===== config.mk =====
export PLATFORM = ihp-sg13g2
export DESIGN_NAME = aes_key_expand
export DESIGN_NICKNAME = d
export VERILOG_FILES = /design/src/rtl/aes_pkg.sv /design/src/rtl/aes_sbox.sv /design/src/rtl/aes_key_expand.sv
export SDC_FILE = /design/constraint.sdc
export NUM_CORES = 2
export LEC_CHECK = 0
export ABC_AREA = 1
export ABC_CLOCK_PERIOD_IN_PS = 11900
export BUFFER_PORTS_ARGS = -buffer_cell sg13g2_buf_2
export CAP_MARGIN = 20
export CORE_MARGIN = 35
export CORE_UTILIZATION = 30
export CTS_CLUSTER_DIAMETER = 60
export CTS_CLUSTER_SIZE = 7
export DETAILED_ROUTE_END_ITERATION = 10
export GPL_ROUTABILITY_DRIVEN = 1
export GPL_TIMING_DRIVEN = 0
export PLACE_DENSITY_LB_ADDON = 0.12
export SKIP_LAST_GASP = 1
export SYNTH_ARGS = -nofsm -noshare
export SYNTH_HDL_FRONTEND = slang
export SYNTH_SLANG_ARGS = --single-unit
export TNS_END_PERCENT = 100

===== constraint.sdc =====
create_clock -name clk -period 11.9 [get_ports clk]
set_input_delay 2.38 -clock clk [delete_from_list [all_inputs] [get_ports clk]]
set_output_delay 2.38 -clock clk [all_outputs]
set_load 0.01 [all_outputs]

===== src/rtl/aes_pkg.sv =====
// Shared AES constants and types: word/round-key geometry, key-expansion
// FSM states, the Rcon table and the round-count helper.
package aes_pkg;

    localparam int unsigned WORD = 32;
    localparam int unsigned NB   = 4;

    typedef logic [WORD-1:0] word_t;

    typedef enum logic [1:0] {
        IDLE   = 2'd0,
        EXPAND = 2'd1,
        DRAIN  = 2'd2
    } state_e;

    // Rcon[1..10] stored at index 0..9; only the top byte of the word is non-zero
    localparam logic [9:0][7:0] RCON = {
        8'h36, 8'h1b, 8'h80, 8'h40, 8'h20,
        8'h10, 8'h08, 8'h04, 8'h02, 8'h01
    };

    // Number of cipher rounds for a key of nk words
    function automatic int unsigned nr(input int unsigned nk);
        return nk + 32'd6;
    endfunction

endpackage


===== src/rtl/aes_sbox.sv =====
// AES forward S-box, purely combinational.
// Ports: i_byte - input byte; o_byte_c - substituted byte (combinational).
module aes_sbox (
    input  logic [7:0] i_byte,
    output logic [7:0] o_byte_c
);

    // Entry 0 is the leftmost byte of the table
    localparam logic [0:255][7:0] SBOX = {
        128'h637c777bf26b6fc53001672bfed7ab76,
        128'hca82c97dfa5947f0add4a2af9ca472c0,
        128'hb7fd9326363ff7cc34a5e5f171d83115,
        128'h04c723c31896059a071280e2eb27b275,
        128'h09832c1a1b6e5aa0523bd6b329e32f84,
        128'h53d100ed20fcb15b6acbbe394a4c58cf,
        128'hd0efaafb434d338545f9027f503c9fa8,
        128'h51a3408f929d38f5bcb6da2110fff3d2,
        128'hcd0c13ec5f974417c4a77e3d645d1973,
        128'h60814fdc222a908846eeb814de5e0bdb,
        128'he0323a0a4906245cc2d3ac629195e479,
        128'he7c8376d8dd54ea96c56f4ea657aae08,
        128'hba78252e1ca6b4c6e8dd741f4bbd8b8a,
        128'h703eb5664803f60e613557b986c11d9e,
        128'he1f8981169d98e949b1e87e9ce5528df,
        128'h8ca1890dbfe6426841992d0fb054bb16
    };

    assign o_byte_c = SBOX[i_byte];

endmodule


===== src/rtl/aes_key_expand.sv =====
// AES key expansion (FIPS-197) producing one round key per NB words.
// Ports:
//   clk, rst          - clock, asynchronous active-high reset
//   key_i/key_valid_i/key_ready_o - cipher key handshake (w[0] in the MS word)
//   rk_o/rk_idx_o/rk_last_o/rk_valid_o/rk_ready_i - round key stream
module aes_key_expand
    import aes_pkg::*;
#(
    parameter int unsigned WORD = 32,
    parameter int unsigned NB   = 4,
    parameter int unsigned NK   = 4,
    parameter int unsigned NR   = NK + 6
) (
    input  logic                 clk,
    input  logic                 rst,
    input  logic [WORD*NK-1:0]   key_i,
    input  logic                 key_valid_i,
    output logic                 key_ready_o,
    output logic [WORD*NB-1:0]   rk_o,
    output logic [3:0]           rk_idx_o,
    output logic                 rk_last_o,
    output logic                 rk_valid_o,
    input  logic                 rk_ready_i
);

    localparam int unsigned NWORDS = NB * (NR + 1);
    localparam int unsigned IW     = 6;
    localparam int unsigned KW     = 3;

    if (WORD != 32 || NB != 4) begin : g_bad_geometry
        $error("aes_key_expand: only WORD=32 and NB=4 are supported");
    end
    if (!(NK == 4 || NK == 6 || NK == 8) || NR != nr(NK)) begin : g_bad_key_size
        $error("aes_key_expand: NK must be 4, 6 or 8 and NR must equal NK+6");
    end

    state_e               r_state, w_state_nxt;
    logic [IW-1:0]        r_i;
    logic [KW-1:0]        r_kcnt;       // i mod NK
    logic [3:0]           r_rcon_idx;   // (i/NK)-1 for the next Rcon use
    logic [3:0]           r_round;
    word_t [NK-1:0]       r_win;        // index 0 = w[i-NK], NK-1 = w[i-1]
    word_t [NB-2:0]       r_stage;
    logic [WORD*NB-1:0]   r_rk;
    logic [3:0]           r_rk_idx;
    logic                 r_rk_last;
    logic                 r_rk_valid;
    logic                 r_key_ready;

    logic                 w_key_hs, w_rk_hs, w_nbth, w_gen, w_last_word, w_in_key;
    word_t                w_prev, w_key_word, w_sub_in, w_sub_out, w_new;

    assign w_key_hs    = key_valid_i && r_key_ready;
    assign w_rk_hs     = r_rk_valid && rk_ready_i;
    assign w_nbth      = (r_i[1:0] == 2'(NB - 1));
    // Only the word that completes a round key can stall, on a full unconsumed output
    assign w_gen       = (r_state == EXPAND) && (!w_nbth || !r_rk_valid || rk_ready_i);
    assign w_last_word = (r_i == IW'(NWORDS - 1));
    assign w_in_key    = (r_i < IW'(NK));
    assign w_prev      = r_win[NK-1];
    assign w_sub_in    = (r_kcnt == '0) ? {w_prev[23:0], w_prev[31:24]} : w_prev;

    // SubWord: one S-box per byte
    for (genvar b = 0; b < 4; b++) begin : g_sub
        aes_sbox u_sbox (
            .i_byte   (w_sub_in[8*b +: 8]),
            .o_byte_c (w_sub_out[8*b +: 8])
        );
    end

    // Next word; while i < NK the window holds the raw key and is read in place
    always_comb begin
        w_key_word = '0;
        for (int j = 0; j < NK; j++) begin
            if (r_kcnt == KW'(j)) w_key_word = r_win[j];
        end
        w_new = r_win[0] ^ w_prev;
        if (w_in_key) begin
            w_new = w_key_word;
        end else if (r_kcnt == '0) begin
            w_new = r_win[0] ^ w_sub_out ^ {RCON[r_rcon_idx], 24'h0};
        end else if (NK == 8 && r_kcnt == KW'(4)) begin
            w_new = r_win[0] ^ w_sub_out;
        end
    end

    // FSM next state
    always_comb begin
        w_state_nxt = r_state;
        case (r_state)
            IDLE:    if (w_key_hs) w_state_nxt = EXPAND;
            EXPAND:  if (w_gen && w_last_word) w_state_nxt = DRAIN;
            DRAIN:   if (w_rk_hs && r_rk_last) w_state_nxt = IDLE;
            default: w_state_nxt = IDLE;
        endcase
    end

    // FSM state register
    always_ff @(posedge clk or posedge rst) begin
        if (rst) r_state <= IDLE;
        else     r_state <= w_state_nxt;
    end

    // Window, counters, staging and output register
    always_ff @(posedge clk or posedge rst) begin
        if (rst) begin
            r_key_ready <= 1'b0;
            r_i         <= '0;
            r_kcnt      <= '0;
            r_rcon_idx  <= '0;
            r_round     <= '0;
            r_win       <= '0;
            r_stage     <= '0;
            r_rk        <= '0;
            r_rk_idx    <= '0;
            r_rk_last   <= 1'b0;
            r_rk_valid  <= 1'b0;
        end else begin
            r_key_ready <= (w_state_nxt == IDLE);
            if (w_key_hs) begin
                for (int j = 0; j < NK; j++) begin
                    r_win[j] <= key_i[WORD*(NK-j)-1 -: WORD];
                end
                r_i        <= '0;
                r_kcnt     <= '0;
                r_rcon_idx <= '0;
                r_round    <= '0;
            end else if (w_gen) begin
                r_i    <= r_i + 1'b1;
                r_kcnt <= (r_kcnt == KW'(NK - 1)) ? '0 : r_kcnt + 1'b1;
                if (!w_in_key) begin
                    r_win <= {w_new, r_win[NK-1:1]};
                    if (r_kcnt == '0) r_rcon_idx <= r_rcon_idx + 1'b1;
                end
                if (!w_nbth) r_stage[r_i[1:0]] <= w_new;
            end

            if (w_gen && w_nbth) begin
                r_rk       <= {r_stage[0], r_stage[1], r_stage[2], w_new};
                r_rk_idx   <= r_round;
                r_rk_last  <= (r_round == 4'(NR));
                r_rk_valid <= 1'b1;
                r_round    <= r_round + 1'b1;
            end else if (w_rk_hs) begin
                r_rk_valid <= 1'b0;
            end
        end
    end

    assign key_ready_o = r_key_ready;
    assign rk_o        = r_rk;
    assign rk_idx_o    = r_rk_idx;
    assign rk_last_o   = r_rk_last;
    assign rk_valid_o  = r_rk_valid;

endmodule


==> results by group <==
Run status
  – Status: finished with violations
  – Failing checks: fanout limit

Global route
  – Overall routing resource usage: 0.1158
  – Largest net degree at the start of global routing: 17
  – Metal2 Use GR: 0.2562
  – Metal4 Resource Use GR: 0.01149
  – First-pass GRT wire length: approximately 320000 um
  – Metal3 usage: 0.1993
  – Antenna violations before repair: 0
  – GRT Max-Usage Layer: Metal2
  – Grt total ovfl: 0
  – Number of global-route vias before repair: 34849

Synthesis
  – Seq/Total Area, Yosys: 0.3349
  – Synth cell count leaders: 1262 x nand2_1, 378 x dfrbpq_1, 376 x a21oi_1
  – Most used DFF post-synth: dfrbpq_1
  – Synth Warn #: 1
  – Compound-Gate Fraction of Synth Area: 0.1531
  – Simple-gate share of the synthesized area: 0.3564
  – Mapped cell area: 55300 sq um
  – Synthesized area per cell: 12.49 sq um
  – Syn_nets: ~4600
  – Synth area leaders: dfrbpq_1 33%, nand2_1 17%, a21oi_1 6.2%
  – Most frequent cell after synthesis: nand2_1
  – Post-Syn Instances: between 4000 and 5000
  – Top-area cell type share of the netlist area: 0.3349
  – Mux contribution to synthesized area: 0.03150
  – Xor-xnor portion of the synthesized cell area: 0.004725
  – Main combinational cell family by area after synthesis: simple AND/OR/NAND/NOR gates
  – Post-synth top area cell: dfrbpq_1
  – Yosys reg bits: around 380
  – Synth unique cells: 35

Finish
  – Final net count: 5225
  – Area grow syn2layout: 15.45%
  – N_diodes: 0
  – Layout Cells excl Fill: 5110
  – Share of layout cells above drive strength 1: 0.1930
  – Fillers: roughly 12000

Floorplan
  – IO Count: about 270
  – Die ar.: roughly 250000 sq um
  – Initial cell density of the core: 0.3044
  – Number of tapcells: 0
  – Rows: ~110
  – Die width: ~500 um
  – Die Y: roughly 500 um
  – Core box area: approximately 180000 sq um

Worst hold path
  – Hold Path Class: reg2reg
  – Hold depth: 2

STA
  – Slew HR: 0.8198
  – Max-fanout violation count: 1
  – Final Hold Viols: 0
  – Fin Clk Skew: 11.33 ps
  – Achievable Freq: roughly 190 MHz
  – Fin crit share: 0.4335
  – Measured slew at the worst slew-check pin: roughly 450 ps
  – Crit path setup slack, layout: 6742 ps
  – Endpoints failing setup: 0
  – Final slew viol count: 0
  – Tmin final: just over 5000 ps
  – RSZ-0062 raised after global routing: no

Worst setup path
  – CP Depth: 32
  – Critical Path Sink Type: register
  – Element type at the critical path start: register
  – Critical Path RT: between 10000 and 15000 ps
  – Most frequent CP cell: buf_1
  – CP max stage delay: between 300 and 400 ps
  – Critical path class: reg2reg
  – R2R depth: 32
  – CP max FO: 8
  – Family with the most delay on the worst path: buffers and inverters
  – Slowest-stage cell, CP: buf_1
  – Buffers & Inverters on Critical Path: 20
  – CP arrival: 5360 ps

CTS
  – Clock latency on the worst-skew pair: roughly 330 ps
  – Post-CTS sizing: 0
  – Clk slew on worst S/H paths: about 20 ps
  – Post CTS Setup Buffer Count: 0
  – Clock sink total: around 380
  – H-Tree Level Count: 4
  – Clock Tree Root: buf_16
  – CTS tree: built
  – Num CTS Buffers: 74
  – CTS max path bufs: 3
  – Count of hold-fix buffers inserted at cts: 0

Run
  – Max cap viols: 0

Place
  – RePlAce Congestion: ~0.58
  – Placement Setup Slack: ~6800 ps
  – Cells after DPL: 5017
  – Port bufs: 266
  – Hpwl dp: 192400 um

Detailed routing
  – Routed wire length: 232100 um
  – DR pass1 iterations: 5
  – Vias: between 30000 and 40000
  – Routed Antenna Nets: 0
  – Via density: 6.958
  – DRT iter0 DRCs: about 3400
  – DR WL/cell: around 45 um
  – # DRC: 0
state kept, by name (all words and copies together) (netlist names):
| signal | cells |
|---|---|
| rk_o | 128 |
| r_rcon_idx | 4 |
| r_kcnt | 3 |
| rk_idx_o | 4 |
| r_round | 4 |
| rk_valid_o | 1 |
| key_ready_o | 1 |
| r_win | 96 |
| r_state | 2 |
| r_stage | 96 |
| rk_last_o | 1 |
| r_i | 6 |
| w_prev | 32 |
tightest hold or removal path, delay by kind of cell (launching register included):
kind          cells  cell delay [ps]
simple gates      2               80
flops             1              170
path summary, 6_finish.rpt:
path                            from          to  slack (ps)
min in group asynchronous        rst   r_win[74]        2660
max                        r_kcnt[2]  r_stage[9]        6740
max in group asynchronous        rst  r_state[0]        8100
min                          rk_o[5]     rk_o[5]         290
max reg2reg                r_kcnt[2]  r_stage[9]        6740
min reg2reg                  rk_o[5]     rk_o[5]         290
layout make-up:
| type | instances | area [sq um] | area share |
|---|---|---|---|
| clock inverters | 10 | 63.50 | 0.0009947 |
| clock buffers | 83 | 3721 | 0.05829 |
| flip-flops and latches | 378 | 18520 | 0.2901 |
| repair buffers | 589 | 4757 | 0.07452 |
| inverters | 272 | 1617 | 0.02532 |
| plain buffers | 380 | 4986 | 0.07810 |
| multi-input cells | 3398 | 30180 | 0.4727 |
placed cells by master (no fill, tap or decap), types with 101 or more instances in the layout:
cell,n
buf_4,102
dfrbpq_1,378
nand2_1,1262
buf_1,457
nand3_1,336
a21oi_1,376
nor2_1,342
buf_2,336
nand2_2,232
inv_1,238
a22oi_1,101
o21ai_1,319
layer usage:
metal   vias to the layer above  wire length [um]
Metal1                    16076                 -
Metal4                      227             21240
Metal5                        -              2404
Metal2                    16863            100100
Metal3                     2389            108300
cells by family after synthesis:
| kind of cell | count (synthesis) |
|---|---|
| compound gates | 872 |
| mux | 96 |
| xor+xnor | 18 |
| simple gates | 2412 |
| buf+inv | 652 |
| flops | 378 |
metrics by stage:
stage          utilization  hold slack [ps]  cell area (sq um)  TNS (ps)
2_1_floorplan            -            271.3              55300         0
3_3_place_gp        0.3177            282.1              57710   -104620
3_5_place_dp        0.3306            283.6              60060         0
4_1_cts             0.3514            280.9              63840         0
5_1_grt             0.3514            296.7              63840         0
6_report            0.3514            289.5              63840         0
Power is left out: the tool's default activity adds up to more than one toggle a clock period on the data nets, which glitch-free logic cannot reach.
